`config.mk`:
```
export PLATFORM = ihp-sg13g2
export DESIGN_NAME = c_fetch_align_ctrl
export DESIGN_NICKNAME = d
export VERILOG_FILES = /design/src/rtl/c_fetch_pkg.sv /design/src/rtl/c_halfword_buf.sv /design/src/rtl/c_fetch_align_ctrl.sv
export SDC_FILE = /design/constraint.sdc
export NUM_CORES = 1
export LEC_CHECK = 0
export BUFFER_PORTS_ARGS = -buffer_cell sg13g2_buf_2
export CORE_MARGIN = 20
export CORE_UTILIZATION = 57
export DETAILED_ROUTE_END_ITERATION = 10
export GPL_TIMING_DRIVEN = 0
export PLACE_DENSITY = 0.83
export SYNTH_ARGS = -nofsm -noshare
export SYNTH_HDL_FRONTEND = slang
export SYNTH_HIERARCHICAL = 1
export SYNTH_SLANG_ARGS = --single-unit
```
`constraint.sdc`:
```
create_clock -name clk -period 2.7 [get_ports clk]
set_clock_uncertainty 0.05 [all_clocks]
set_input_delay 0.27 -clock clk [delete_from_list [all_inputs] [get_ports clk]]
set_output_delay 0.27 -clock clk [all_outputs]
set_load 0.03 [all_outputs]
```
`src/rtl/c_fetch_pkg.sv`:
```
// Shared types and helpers for the compressed-extension fetch front end.
package c_fetch_pkg;

  typedef enum logic [1:0] {
    S_IDLE,
    S_FETCH,
    S_HOLD
  } fetch_state_e;

  localparam logic [31:0] C_NOP = 32'h0000_0013;

  // Any halfword whose low two bits are not 2'b11 starts a 16-bit instruction.
  function automatic logic is_compressed(input logic [15:0] hw);
    return hw[1:0] != 2'b11;
  endfunction

endpackage

```
`src/rtl/c_halfword_buf.sv`:
```
// Three-entry halfword realignment buffer: consume-shift, then append, in one cycle.
module c_halfword_buf
  import c_fetch_pkg::*;
#(
  parameter logic [31:0] RESET_PC = 32'h8000_0000
) (
  input  logic        clk,
  input  logic        reset,
  input  logic        flush,
  input  logic [31:0] flush_pc,
  input  logic        consume,
  input  logic        consume_two,
  input  logic        append,
  input  logic        append_two,
  input  logic [31:0] data,
  output logic [15:0] hw0,
  output logic [15:0] hw1,
  output logic [1:0]  cnt,
  output logic [31:0] buf_pc,
  output logic [1:0]  cnt_consumed,
  output logic [1:0]  cnt_next
);

  logic [15:0] buf_q [3];
  logic [15:0] buf_d [3];
  logic [1:0]  cnt_q, cnt_d;
  logic [31:0] pc_q, pc_d;
  logic [1:0]  lo_idx, hi_idx;
  logic [15:0] lo_data;

  always_comb begin
    // NOTE: every variable gets a default first so no path leaves it unassigned (no latches).
    buf_d        = buf_q;
    cnt_consumed = cnt_q;
    if (consume) begin
      if (consume_two) begin
        buf_d[0]     = buf_q[2];
        cnt_consumed = cnt_q - 2'd2;
      end else begin
        buf_d[0]     = buf_q[1];
        buf_d[1]     = buf_q[2];
        cnt_consumed = cnt_q - 2'd1;
      end
    end

    // Fetch is only issued with cnt<=1, so an append always fits in three entries.
    lo_idx  = cnt_consumed;
    hi_idx  = cnt_consumed + 2'd1;
    lo_data = append_two ? data[15:0] : data[31:16];
    cnt_d   = cnt_consumed;
    if (append) begin
      cnt_d = append_two ? cnt_consumed + 2'd2 : cnt_consumed + 2'd1;
      for (int i = 0; i < 3; i++) begin
        if (i[1:0] == lo_idx)               buf_d[i] = lo_data;
        if (append_two && i[1:0] == hi_idx) buf_d[i] = data[31:16];
      end
    end
    if (flush) cnt_d = 2'd0;

    pc_d = pc_q;
    if (flush)        pc_d = flush_pc;
    else if (consume) pc_d = pc_q + (consume_two ? 32'd4 : 32'd2);
  end

  assign cnt_next = cnt_d;

  always_ff @(posedge clk) begin
    // NOTE: sequential state always uses non-blocking assignments.
    if (reset) begin
      cnt_q <= 2'd0;
      pc_q  <= RESET_PC;
    end else begin
      cnt_q <= cnt_d;
      pc_q  <= pc_d;
    end
  end

  // NOTE: storage is deliberately not reset; cnt alone says which entries are meaningful.
  always_ff @(posedge clk) begin
    for (int i = 0; i < 3; i++) buf_q[i] <= buf_d[i];
  end

  assign hw0    = buf_q[0];
  assign hw1    = buf_q[1];
  assign cnt    = cnt_q;
  assign buf_pc = pc_q;

endmodule

```
`src/rtl/c_fetch_align_ctrl.sv`:
```
// Fetch sequencing and instruction realignment for the compressed front end.
// Optional statistics counters are built when C_FETCH_STATS_EN is defined.
module c_fetch_align_ctrl
  import c_fetch_pkg::*;
#(
  parameter logic [31:0] RESET_PC  = 32'h8000_0000,
  parameter logic [31:0] NOP_INSTR = C_NOP
) (
  input  logic        clk,
  input  logic        reset,
  input  logic        redirect_i,
  input  logic [31:0] redirect_pc_i,
  output logic        icache_req_o,
  output logic [31:0] icache_addr_o,
  output logic        icache_kill_o,
  input  logic        icache_ack_i,
  input  logic [31:0] icache_data_i,
  output logic [31:0] inst_o,
  output logic [31:0] inst_pc_o,
  output logic        inst_compressed_o,
  output logic        inst_valid_o,
  input  logic        inst_ready_i
`ifdef C_FETCH_STATS_EN
  ,
  output logic [31:0] straddle_cnt_o,
  output logic [31:0] stall_cnt_o
`endif
);

  fetch_state_e state_q, state_d;
  logic [31:0]  fetch_addr_q;
  logic         drop_low_q;
  logic         ack;
  logic [15:0]  hw0, hw1;
  logic [1:0]   cnt, cnt_consumed, cnt_next;
  logic [31:0]  buf_pc;
  logic         head_c, valid, consume;

  // Ack only counts while a request is actually on the bus.
  assign ack     = icache_ack_i && (state_q == S_FETCH);
  assign head_c  = is_compressed(hw0);
  assign valid   = !redirect_i && (cnt != 2'd0) && (head_c || cnt >= 2'd2);
  assign consume = valid && inst_ready_i;

  c_halfword_buf #(.RESET_PC(RESET_PC)) u_buf (
    .clk          (clk),
    .reset        (reset),
    .flush        (redirect_i),
    .flush_pc     (redirect_pc_i),
    .consume      (consume),
    .consume_two  (!head_c),
    .append       (ack && !redirect_i),
    .append_two   (!drop_low_q),
    .data         (icache_data_i),
    .hw0          (hw0),
    .hw1          (hw1),
    .cnt          (cnt),
    .buf_pc       (buf_pc),
    .cnt_consumed (cnt_consumed),
    .cnt_next     (cnt_next)
  );

  always_ff @(posedge clk) begin
    if (reset) state_q <= S_IDLE;
    else       state_q <= state_d;
  end

  always_comb begin
    state_d = state_q;
    if (redirect_i) begin
      state_d = S_FETCH;
    end else begin
      unique case (state_q)
        S_IDLE:  state_d = S_FETCH;
        S_FETCH: if (ack) state_d = (cnt_next <= 2'd1) ? S_FETCH : S_HOLD;
        S_HOLD:  if (cnt_consumed <= 2'd1) state_d = S_FETCH;
        default: state_d = S_IDLE;
      endcase
    end
  end

  always_comb begin
    icache_req_o  = (state_q == S_FETCH);
    icache_kill_o = redirect_i && (state_q == S_FETCH) && !icache_ack_i;
  end

  always_ff @(posedge clk) begin
    if (reset) begin
      fetch_addr_q <= RESET_PC;
      drop_low_q   <= 1'b0;
    end else if (redirect_i) begin
      fetch_addr_q <= {redirect_pc_i[31:2], 2'b00};
      drop_low_q   <= redirect_pc_i[1];
    end else if (ack) begin
      fetch_addr_q <= fetch_addr_q + 32'd4;
      drop_low_q   <= 1'b0;
    end
  end

  assign icache_addr_o     = fetch_addr_q;
  assign inst_valid_o      = valid;
  assign inst_compressed_o = valid && head_c;
  assign inst_pc_o         = valid ? buf_pc : 32'd0;
  assign inst_o            = !valid ? NOP_INSTR : head_c ? {16'h0000, hw0} : {hw1, hw0};

`ifdef C_FETCH_STATS_EN
  // A 32-bit instruction straddles fetch words exactly when it starts on an odd halfword.
  always_ff @(posedge clk) begin
    if (reset) begin
      straddle_cnt_o <= 32'd0;
      stall_cnt_o    <= 32'd0;
    end else begin
      if (consume && !head_c && buf_pc[1] && straddle_cnt_o != '1)
        straddle_cnt_o <= straddle_cnt_o + 32'd1;
      if (inst_ready_i && !valid && stall_cnt_o != '1)
        stall_cnt_o <= stall_cnt_o + 32'd1;
    end
  end
`endif

endmodule
```
-- After elaboration in Yosys (flattened, before gate mapping)
Index checks and enable logic that the tools add are counted.
- output and inout port bits: 100
- register bits: 117
- input port bits: 69
- reduce and logical (&&, ||, !) cells: 26
- muxes and demuxes: 31
- order comparisons: 3
- add/subtract/negate cells: 6
- eq/ne operators: 11
- operator list (operator ; number):
    $mux 32 ; 8
    $mux 16 ; 9
    $mux 48 ; 1
    $add 32x3->32 const B ; 1
    $add 32x32->32 ; 1
    $mux 2 ; 8
    $logic_and 1x1->1 ; 11
    $reduce_bool 2->1 ; 4
    $logic_not 2->1 ; 3
    $pmux 2 s3 ; 1
    $reduce_and 2->1 ; 3
    $eq 1x2->1 const A ; 2
    $eq 2x2->1 const A ; 2
    $le 2x1->1 const B ; 2
    $ne 2x2->1 const B ; 2
    $logic_not 1->1 ; 3
    $mux 1 ; 3
    $mux 3 ; 1
    $ne 3x2->1 const B ; 1
    $ne 3x3->1 const B ; 1
    $add 2x1->2 const B ; 1
    $add 2x2->2 const B ; 1
    $eq 2x1->1 const B ; 1
    $eq 2x2->1 const B ; 1
    6 further kinds ; 6

-- Depth between registers and ports, before layout
Gate-level depths: netlist (run 1).
- depth in word-level cells: 14
- depth in mapped cells: 17
- gate-level depth less buffers: 13

-- Modules after synthesis
Netlist (run 1), hierarchy kept.
- modules (own cells, without submodules) (module ; cells an instance ; instances ; seq. area each (sq um) ; area each (sq um)):
    c_halfword_buf ; 687 ; 1 ; 4017.1 ; 9842.4
    c_fetch_align_ctrl ; 310 ; 1 ; 1616.6 ; 4298.2

-- Least setup slack after synthesis (run 1)
OpenSTA, ideal clock, no wires.
- kind: reg2reg
- start: register u_buf.buf_q, in the netlist u_buf/hw0[0]
- end: register state_q[0]
- library setup time: 0.123 ns
- arrival: 1.772 ns
- required time: 2.527 ns
- cell stages (with the launch flop): 18
- slack: 0.755 ns
- path buffers: 4
- cell sequence: dfrbpq_1 > buf_1 > nand2_1 > a21oi_1 > nor2_1 > buf_1 > and2_1 > buf_8 > nor2b_2 > buf_8 > xnor2_1 > a21oi_1 > xnor2_1 > nor2_1 > and2_1 > o21ai_1 > a21oi_1 > nor2_1
- word-level cells in the longest chain between the ends: 14
- ends and longest elaborated chain (what ; line ; text):
    start, declared ; c_halfword_buf.sv:24 ; logic [15:0] buf_q [3];
    $ne 2x2->1 (*) ; c_fetch_pkg.sv:14 ; return hw[1:0] != 2'b11;
    $logic_or 1x1->1 (*) ; c_fetch_align_ctrl.sv:42 ; assign valid = !redirect_i && (cnt != 2'd0) && (head_c || cnt >= 2'd2);
    $logic_and 1x1->1 (*) ; c_fetch_align_ctrl.sv:42 ;
    $logic_and 1x1->1 (*) ; c_fetch_align_ctrl.sv:43 ; assign consume = valid && inst_ready_i;
    via consume ; c_fetch_align_ctrl.sv:37 ; logic head_c, valid, consume;
    $mux 2 (*) ; c_halfword_buf.sv:35 ; if (consume) begin
    $add 2x2->2 / $add 2x1->2 (equally long branches) ; c_halfword_buf.sv:52 ; cnt_d = append_two ? cnt_consumed + 2'd2 : cnt_consumed + 2'd1;
    $mux 2 ; c_halfword_buf.sv:52 ;
    $mux 2 (*) ; c_halfword_buf.sv:51 ; if (append) begin
    $mux 2 (*) ; c_halfword_buf.sv:58 ; if (flush) cnt_d = 2'd0;
    via cnt_next[1] ; c_fetch_align_ctrl.sv:35 ; logic [1:0] cnt, cnt_consumed, cnt_next;
    $le 2x1->1 (*) ; c_fetch_align_ctrl.sv:75 ; S_FETCH: if (ack) state_d = (cnt_next <= 2'd1) ? S_FETCH : S_HOLD;
    $mux 2 (*) (2 in series) ; c_fetch_align_ctrl.sv:75 ;
    $pmux 2 s3 (*) ; c_fetch_align_ctrl.sv:73 ; unique case (state_q)
    $mux 1 (*) ; c_fetch_align_ctrl.sv:70 ; if (redirect_i) begin
    end signal, assigned ; c_fetch_align_ctrl.sv:65 ; else state_q <= state_d;
    end, declared ; c_fetch_align_ctrl.sv:30 ; fetch_state_e state_q, state_d;
The timed path passes the listed nets; every way through them passes the cells marked *. The select of a mux whose other input is x is not followed.
A chain may end at the register's enable or synchronous reset.

==> metrics, run 1 <==
PwrDens=around 320 nW/µm²; # port buffers=164; synthesized area=14100 µm²; Routed WL=40400 µm; Post-CTS Hold Buffers=0; Sink Count=115; max cap viols=0; Setup TNS=0 ns; Mapped Cells=996; worst-margin pin slew=0.656 ns; CP max FO=8; Max Fclk=389 MHz; clock-pin slew on the worst setup and hold paths=0.03 ns; H-Tree Depth=5; initial antenna violation count=0; final net count=1460; Worst EP required=approximately 2.9 ns; Final period util=0.951; row cnt=40; starting density of the core=0.596; RD Place Congestion=0.565; worst min path class=in -> reg; max-fanout violation count=1; Max Buffers Root-to-Sink=3; Final Max Slew Viols=0; Register Area=5630 µm²; Root Driver=buf_8; GRT overflow=0; DR iter-0 viols=701; total core area=23700 µm²; failing checks=fanout limit; vias in the first global route=approximately 8300; Tmin final=2.57 ns; I/O Pins=169; total die area=~40000 µm²; DRC=0; pin count of the biggest net entering global routing=17; Die Span Y=197 µm; All-Layer GR Usage=0.137; final hold vios=0; Well Taps=0; Layout area overhead=31.1%; Synth warnings=4; startpoint types=flip-flop; share of cells above drive strength 1=0.190; post-synthesis average cell area=14.2 µm²; Routed wire per std cell=28.8 µm; CTS tree=done; Die Wd=a little under 200 µm; critical path capture point type=flip-flop; Finish-stage setup viols=0; dpl hpwl=between 30000 and 40000 µm; Static Leakage=452 nW; first-pass GRT wire length=60300 µm; status=finished with violations; DR pass1 iterations=5; Rel. slew slack=0.738; Crit Path Class=reg -> reg; worst skew pair latency=0.37 ns; Arrival @ worst endpoint=2.73 ns; antenna viol nets, final=0; Vias/cell=just over 6; filler cell count in the final layout=1056; CTS Buf Count=a little under 50; Peak VDD IR=about 9.6 mV; Antenna Diode Count=0; multi-input logic area=7180 µm²; Hold WS=0.0408 ns; via count of the routed design=between 8000 and 9000
[sequential cells by signal, summed over array words and instances (netlist names)]
signal         count
u_buf/buf_q       16
icache_addr_o     30
u_buf/hw1         16
u_buf/cnt          2
u_buf/hw0         16
state_q            2
u_buf/buf_pc      32
drop_low_q         1
[cells in the final DEF, fill, tap and decap left out, types with 7 or more instances in the layout]
master,instances
a21oi_1,78
nand2_1,87
and3_1,8
nor2b_1,22
nor2_1,48
nand4_1,30
o21ai_1,85
and2_1,72
buf_8,38
nor3_1,20
tiehi,115
a22oi_1,20
nor4_1,11
nand3_1,35
xor2_1,25
or2_1,7
inv_1,75
mux2_1,19
buf_2,189
a221oi_1,48
buf_16,16
nand2b_1,27
buf_1,144
dfrbpq_1,115
xnor2_1,29
[report_power, final]
group / internal (mW) / switching, mW / total, mW
registers: 2.55 / 0.109 / 2.66
clock network: 1.77 / 0.722 / 2.49
logic: 0.316 / 0.406 / 0.722
[what timing repair did]
| item | CTS | global route |
|---|---|---|
| setup buffers | 2 | 1 |
| endpoints found under the setup margin | 32 | 37 |
| pin swaps | 1 | 2 |
| resized for setup | 11 | 3 |
[through the flow]
| step | power [mW] | instances | util | worst slack (ns) | instance area, µm² |
|---|---|---|---|---|---|
| floorplan | 3.11 | 1110 | - | 0.755 | 15000 |
| global placement | 3.31 | 1274 | 0.693 | 0.277 | 16400 |
| detailed placement | 3.36 | 1337 | 0.712 | -0.213 | 16900 |
| CTS | 5.84 | 1401 | 0.780 | 0.0111 | 18500 |
| global route | 6.04 | 1402 | 0.781 | -0.0104 | 18500 |
| finish | 5.87 | 1402 | 0.781 | 0.133 | 18500 |
[area by class of cell]
cell class | instances | area share
repair buffers | 230 | 0.107
clock buffers | 49 | 0.0812
tie cells | 117 | 0.0458
clock inverters | 13 | 0.00382
flip-flops and latches | 115 | 0.304
multi-input cells | 702 | 0.387
inverters | 63 | 0.0188
plain buffers | 113 | 0.0521
[worst max-delay path: stages, from the launching register on]
cell and delay [ns]:
dfrbpq_1 0.18, buf_1 0.08, nand2_1 0.08, a21oi_1 0.12
nor2_2 0.09, buf_1 0.13, buf_2 0.14, and2_1 0.12
buf_8 0.07, buf_1 0.15, nor2b_2 0.16, buf_8 0.09
xnor2_1 0.17, buf_1 0.13, nor2_1 0.04, a21o_2 0.15
buf_8 0.09, buf_8 0.08, buf_2 0.13, a221oi_1 0.17
[metal layers]
metal	global-route usage	vias to the layer above	wire, µm
Metal4	0.00432	26	2660
Metal2	0.328	3848	18900
Metal3	0.225	466	18500
Metal5	0.00206	-	289
Metal1	-	4211	-
[worst paths after layout]
check / startpoint / end / slack, ns / cells past startpoint
hold / removal: redirect_pc_i[2] / u_buf/buf_pc[2]$_SDFFE_PP0P_ / 0.04 / 3
setup reg to reg: u_buf/hw0[1]$_DFF_P_ / u_buf/hw0[14]$_DFF_P_ / 0.13 / 19
setup / recovery: u_buf/hw0[1]$_DFF_P_ / u_buf/hw0[14]$_DFF_P_ / 0.13 / 19
hold reg to reg: u_buf/buf_pc[0]$_SDFFE_PP0P_ / u_buf/buf_pc[0]$_SDFFE_PP0P_ / 0.26 / 2
No activity file was read; power rests on OpenSTA's default activity.
==> run 2, diff against run 1 <==
--- a/config.mk
+++ b/config.mk
@@ -9,7 +9,6 @@
 export CORE_MARGIN = 20
 export CORE_UTILIZATION = 57
 export DETAILED_ROUTE_END_ITERATION = 10
-export GPL_TIMING_DRIVEN = 0
 export PLACE_DENSITY = 0.83
 export SYNTH_ARGS = -nofsm -noshare
 export SYNTH_HDL_FRONTEND = slang
==> run 2 against run 1 <==
The run still ends with fanout limit unresolved. Worst setup slack improved by 0.22 ns. Non-clock buffer count fell by 77. Global-route usage fell by 2.0 points. Power fell by 2.1%. Wire length fell by 15%. Critical path depth fell by 6. Critical path type unchanged.
==> metrics, run 2 (same netlist as run 1, synthesis figures left out) <==
Worst EP required=2.89 ns (was 2.86 ns); Critical Path End=u_buf/hw1[6]$_DFF_P_ (was u_buf/hw0[14]$_DFF_P_); Hold WS=0.0345 ns (was 0.0408 ns); DRC=0 (unchanged); H-Tree Depth=5 (unchanged); clock-pin slew on the worst setup and hold paths=0.02 ns (was 0.03 ns); Final Cell Area=17800 µm² (was 18500 µm²); fin util=0.751 (was 0.781); CTS tree=done (unchanged); via count of the routed design=7892 (was 8551); pin count of the biggest net entering global routing=17 (unchanged); Final period util=0.869 (was 0.951); commonest non-fill, non-tap cells in the layout=166 x buf_2, 115 x dfrbpq_1, 115 x tiehi (was 189 x buf_2, 144 x buf_1, 115 x dfrbpq_1, 115 x tiehi, 87 x nand2_1); placed cells=1261 (was 1337); Metal3 WL=14600 µm (was 18500 µm); Max Fclk=426 MHz (was 389 MHz); Layout area overhead=26.1% (was 31.1%); total die area=39000 µm² (unchanged); RSZ-0062 raised after global routing=no; vias in the first global route=7796 (was 8283); dpl ws=0.369 ns (was -0.213 ns); RD Place Congestion=0.561 (was 0.565); initial antenna violation count=0 (unchanged); GRT overflow=0 (unchanged); row cnt=40 (unchanged); CP max-delay cell=nor2_1 (was dfrbpq_1); Rel. slew slack=0.767 (was 0.738); failing checks=fanout limit (unchanged); CTS Buf Count=49 (unchanged); Sink Count=115 (unchanged); Setup Fix Bufs, Post-CTS=0 (was 2); final net count=1383 (was 1460); Routed wire per std cell=25.8 µm (was 28.8 µm); crit-path max cell delay=0.25 ns (was 0.18 ns); min setup slack post-route=0.353 ns (was 0.133 ns); # port buffers=166 (was 164); Routed WL=34100 µm (was 40400 µm); Max Buffers Root-to-Sink=3 (unchanged); I/O Pins=169 (unchanged); PostCTS Resize Cnt=0 (was 11); Die Span Y=197 µm (unchanged); final hold vios=0 (unchanged); worst skew pair latency=0.38 ns (was 0.37 ns); Finish-stage setup viols=0 (unchanged); worst-margin pin slew=0.583 ns (was 0.656 ns); max-fanout violation count=1 (unchanged); Tmin final=2.35 ns (was 2.57 ns); Die Wd=197 µm (unchanged); Peak VDD IR=6.54 mV (was 9.63 mV); share of cells above drive strength 1=0.174 (was 0.190); Design Power=5.74 mW (was 5.87 mW); CP max FO=8 (unchanged); WL Metal2=18200 µm (was 18900 µm); Root Driver=buf_8 (unchanged); Arrival @ worst endpoint=2.54 ns (was 2.73 ns); commonest non-fill, non-tap cell in the layout=buf_2 (unchanged); Worst Setup SP=u_buf/hw0[0]$_DFF_P_ (was u_buf/hw0[1]$_DFF_P_); DR pass1 iterations=6 (was 5); Crit Path Class=reg -> reg (unchanged); Critical R2R Capture=u_buf/hw1[6]$_DFF_P_ (was u_buf/hw0[14]$_DFF_P_); Static Leakage=486 nW (was 452 nW); wire length on Metal4=1380 µm (was 2660 µm); Critical Path, Cell by Cell=nand2_1 > a21oi_1 > nor2_1 > and2_1 > nor2b_2 > xnor2_1 > inv_4 > buf_1 > buf_1 > buf_1 > mux2_1 > o21ai_1 > a22oi_1 (was buf_1 > nand2_1 > a21oi_1 > nor2_2 > buf_1 > buf_2 > and2_1 > buf_8 > buf_1 > nor2b_2 > buf_8 > xnor2_1 > buf_1 > nor2_1 > a21o_2 > buf_8 > buf_8 > buf_2 > a221oi_1); total core area=23700 µm² (unchanged); Antenna Diode Count=0 (unchanged); Post-CTS Hold Buffers=0 (unchanged); status=finished with violations (unchanged); startpoint types=flip-flop (unchanged); max cap viols=0 (unchanged); max reg flops=32 (unchanged); antenna viol nets, final=0 (unchanged); worst min path class=in -> reg (unchanged); PwrDens=322 nW/µm² (was 317 nW/µm²); DR iter-0 viols=634 (was 701); filler cell count in the final layout=1072 (was 1056); Critical R2R Launch=u_buf/hw0[0]$_DFF_P_ (was u_buf/hw0[1]$_DFF_P_); Setup TNS=0 ns (unchanged); critical path capture point type=flip-flop (unchanged); flop2flop setup slack=0.35 ns (was 0.13 ns); Post-DP Area=16200 µm² (was 16900 µm²); dpl hpwl=26900 µm (was 31800 µm); Well Taps=0 (unchanged); All-Layer GR Usage=0.116 (was 0.137); Reg2Reg Depth=13 (was 19); Vias/cell=5.96 (was 6.10); starting density of the core=0.596 (unchanged); first-pass GRT wire length=53000 µm (was 60300 µm); Final Max Slew Viols=0 (unchanged); Most common cell on crit path=buf_1; non-filler instance count after layout=1325 (was 1402)
[run 2: cell types whose count changed in the layout (fill, tap and decap cells not counted)]
cell,previous run,this run
nor2_1,48,50
buf_2,189,166
buf_1,144,98
dlygate4sd3_1,0,2
buf_8,38,33
nor2b_2,2,1
buf_4,5,0
nor2_2,3,1
nor2b_1,22,23
[run 2: worst min-delay path by stage]
stage,startpoint,end,depth (start not counted),slack [ns]
after global placement,u_buf/buf_q[12]$_DFFE_PP_,u_buf/buf_q[12]$_DFFE_PP_,2,0.26
after CTS,redirect_pc_i[0],u_buf/buf_pc[0]$_SDFFE_PP0P_,3,0.01
after global routing,icache_data_i[6],u_buf/buf_q[6]$_DFFE_PP_,3,0.003
after detailed placement,u_buf/buf_q[10]$_DFFE_PP_,u_buf/buf_q[10]$_DFFE_PP_,2,0.26
final,redirect_pc_i[0],u_buf/buf_pc[0]$_SDFFE_PP0P_,3,0.03
after floorplan,u_buf/buf_pc[0]$_SDFFE_PP0P_,u_buf/buf_pc[0]$_SDFFE_PP0P_,2,0.23
[run 2: routing by layer]
metal	track usage	vias up	part of all wire
Metal3	0.179	282	0.43
Metal1	-	4040	-
Metal4	0.000910	4	0.040
Metal2	0.299	3566	0.53
Metal5	0	-	0.00088
[run 2: layout make-up]
cell class / instances / area (µm²) / share of cell area
Clock buffer: 49 / 1500 / 0.0844
Clock inverter: 13 / 70.8 / 0.00397
Inverter: 63 / 348 / 0.0195
Multi-Input combinational cell: 702 / 7170 / 0.402
Sequential cell: 115 / 5630 / 0.316
Tie cell: 117 / 849 / 0.0476
Timing Repair Buffer: 266 / 2250 / 0.126
[run 2: critical path: cells and delay by family, from the launching register on]
| family | cells | cell delay [ns] |
|---|---|---|
| compound gates | 3 | 0.26 |
| xor+xnor | 1 | 0.18 |
| buf+inv | 4 | 0.68 |
| flops | 1 | 0.18 |
| mux | 1 | 0.20 |
| simple gates | 4 | 0.67 |
[run 2: power by group]
group	internal, mW	switching, mW
combinational	0.269	0.343
sequential	2.55	0.110
clock	1.77	0.707
total	4.58	1.16
==> run 3, diff against run 2 <==
--- a/config.mk
+++ b/config.mk
@@ -7,9 +7,9 @@
 export LEC_CHECK = 0
 export BUFFER_PORTS_ARGS = -buffer_cell sg13g2_buf_2
 export CORE_MARGIN = 20
-export CORE_UTILIZATION = 57
+export CORE_UTILIZATION = 40
 export DETAILED_ROUTE_END_ITERATION = 10
-export PLACE_DENSITY = 0.83
+export RECOVER_POWER = 100
 export SYNTH_ARGS = -nofsm -noshare
 export SYNTH_HDL_FRONTEND = slang
 export SYNTH_HIERARCHICAL = 1
==> run 3 against run 2 <==
The flow still finishes with violations (fanout limit). Cell area fell by 1.6%. Fmax fell by 2.1%. Non-clock buffer count fell by 2. First-iteration DRC count fell by 37%. Highest routed layer unchanged. Die area rose by 33%. Sequential power barely moved. Critical path type unchanged. Final cell count fell by 0.15%. Largest cell class unchanged.
==> metrics, run 3 (same netlist as run 1, synthesis figures left out) <==
WL Metal2=18900 µm (was 18200 µm); commonest non-fill, non-tap cell in the layout=buf_1 (was buf_2); vias in the first global route=7758 (was 7796); Critical R2R Capture=u_buf/hw1[5]$_DFF_P_ (was u_buf/hw1[6]$_DFF_P_); top sig layer=Metal5 (unchanged); I/O Pins=169 (unchanged); total die area=52000 µm² (was 39000 µm²); total core area=34800 µm² (was 23700 µm²); starting density of the core=0.407 (was 0.596); H-Tree Depth=5 (unchanged); DR pass1 iterations=4 (was 6); Sw Pwr=1.15 mW (was 1.16 mW); Worst EP required=2.88 ns (was 2.89 ns); antenna viol nets, final=0 (unchanged); Layout area overhead=24.1% (was 26.1%); Clock Power Share=0.431 (about the same); Peak VDD IR=15.4 mV (was 6.54 mV); GRT overflow=0 (unchanged); max reg flops=32 (unchanged); Antenna Diode Count=0 (unchanged); Tmin final=2.40 ns (was 2.35 ns); Well Taps=0 (unchanged); Reg2Reg Depth=13 (unchanged); RD Place Congestion=0.523 (was 0.561); Worst Hold Depth=3 (unchanged); worst-margin pin slew=0.571 ns (was 0.583 ns); PwrDens=326 nW/µm² (was 322 nW/µm²); worst min path class=in -> reg (unchanged); RSZ-0062 raised after global routing=no (unchanged); row cnt=49 (was 40); Post-DP Area=16200 µm² (about the same); Setup TNS=0 ns (unchanged); Net Sw Frac=0.201 (was 0.202); failing checks=fanout limit (unchanged); WHS Endpoint=u_buf/buf_pc[0]$_SDFFE_PP0P_ (unchanged); Final period util=0.888 (was 0.869); max-fanout violation count=1 (unchanged); dpl hpwl=28600 µm (was 26900 µm); Routed WL=35700 µm (was 34100 µm); status=finished with violations (unchanged); Max Buffers Root-to-Sink=3 (unchanged); Pint=4.57 mW (was 4.58 mW); CTS Buf Count=49 (unchanged); filler cell count in the final layout=2189 (was 1072); Crit Path Class=reg -> reg (unchanged); startpoint types=flip-flop (unchanged); share of cells above drive strength 1=0.0907 (was 0.174); Design Power=5.73 mW (was 5.74 mW); CP max FO=8 (unchanged); Critical R2R Launch=u_buf/hw0[0]$_DFF_P_ (unchanged); Root Driver=buf_8 (unchanged); Routed wire per std cell=27.0 µm (was 25.8 µm); Sink Count=115 (unchanged); final hold vios=0 (unchanged); CTS tree=done (unchanged); worst skew pair latency=0.37 ns (was 0.38 ns); Metal3 WL=15500 µm (was 14600 µm); Setup Fix Bufs, Post-CTS=0 (unchanged); combinational power share=0.105 (was 0.107); sequential power share=0.464 (was 0.463); pin count of the biggest net entering global routing=17 (unchanged); critical path capture point type=flip-flop (unchanged); via count of the routed design=7735 (was 7892); Max Fclk=417 MHz (was 426 MHz); Vias/cell=5.85 (was 5.96); commonest non-fill, non-tap cells in the layout=196 x buf_1, 115 x dfrbpq_1, 115 x tiehi (was 166 x buf_2, 115 x dfrbpq_1, 115 x tiehi); Die Wd=228 µm (was 197 µm); flop2flop setup slack=0.30 ns (was 0.35 ns); Worst Setup SP=u_buf/hw0[0]$_DFF_P_ (unchanged); initial antenna violation count=0 (unchanged); DRC=0 (unchanged); final net count=1381 (was 1383); Final Cell Area=17500 µm² (was 17800 µm²); Rel. slew slack=0.772 (was 0.767); first-pass GRT wire length=53800 µm (was 53000 µm); max cap viols=0 (unchanged); Die Span Y=228 µm (was 197 µm); Finish-stage setup viols=0 (unchanged); Final Max Slew Viols=0 (unchanged); # port buffers=166 (unchanged); Arrival @ worst endpoint=2.58 ns (was 2.54 ns); clock-pin slew on the worst setup and hold paths=0.02 ns (about the same); Worst Hold Launch=redirect_pc_i[0] (unchanged); All-Layer GR Usage=0.0907 (was 0.116); Static Leakage=1140 nW (was 486 nW); DR iter-0 viols=398 (was 634); wire length on Metal4=1220 µm (was 1380 µm)
run 3: metrics by stage:
step	utilization	hold slack, ns	std cells	setup WS, ns
after floorplan	-	0.227	1110	0.755
after global placement	0.466	0.237	1260	0.482
after detailed placement	0.466	0.238	1260	0.342
after CTS	0.512	0.0148	1323	0.351
after global routing	0.505	0.0139	1323	0.107
final	0.505	0.0318	1323	0.303
run 3: per-layer routing:
layer	vias up	track usage
Metal5	-	0
Metal4	2	0
Metal3	196	0.140
Metal2	3500	0.233
Metal1	4037	-
run 3: final cells by class:
cell class	count	area (µm²)	area share
inverter	63	348	0.0199
clock buffer	49	1500	0.0857
tie	117	849	0.0484
sequential	115	5630	0.321
clock inverter	13	70.8	0.00403
timing repair buffer	264	2050	0.117
multi-input combinational	702	7090	0.404
run 3: critical path, stage by stage (launching register included):
cell and delay, ns:
dfrbpq_1 0.18, nand2_1 0.07, a21oi_1 0.09, nor2_1 0.22, and2_1 0.18, buf_1 0.16, nor2b_1 0.20, xnor2_1 0.21
inv_4 0.09, buf_1 0.19, buf_1 0.23, mux2_1 0.20, o21ai_1 0.09, a22oi_1 0.09
run 3: how the worst max path moves through the flow:
stage,to,slack (ns),cells past startpoint
after detailed placement,u_buf/hw1[5]$_DFF_P_,0.34,12
after floorplan,state_q[0]$_SDFFE_PP0P_,0.75,15
after global placement,u_buf/hw1[12]$_DFF_P_,0.48,12
after global routing,u_buf/hw1[7]$_DFF_P_,0.11,13
after CTS,u_buf/hw1[5]$_DFF_P_,0.35,13
final,u_buf/hw1[5]$_DFF_P_,0.30,13
run 3: power groups by stage:
stage	registers [mW]	logic, mW	clock network, mW
finish	2.66	0.602	2.47
global route	2.68	0.669	2.59
CTS	2.66	0.609	2.49
detailed placement	2.67	0.604	0
global placement	2.67	0.594	0
floorplan	2.66	0.450	0
run 3: timing repair:
item / CTS / global route
endpoints found under the hold margin: 1 / 0
hold buffers: 1 / 0
gates resized for setup: 0 / 0
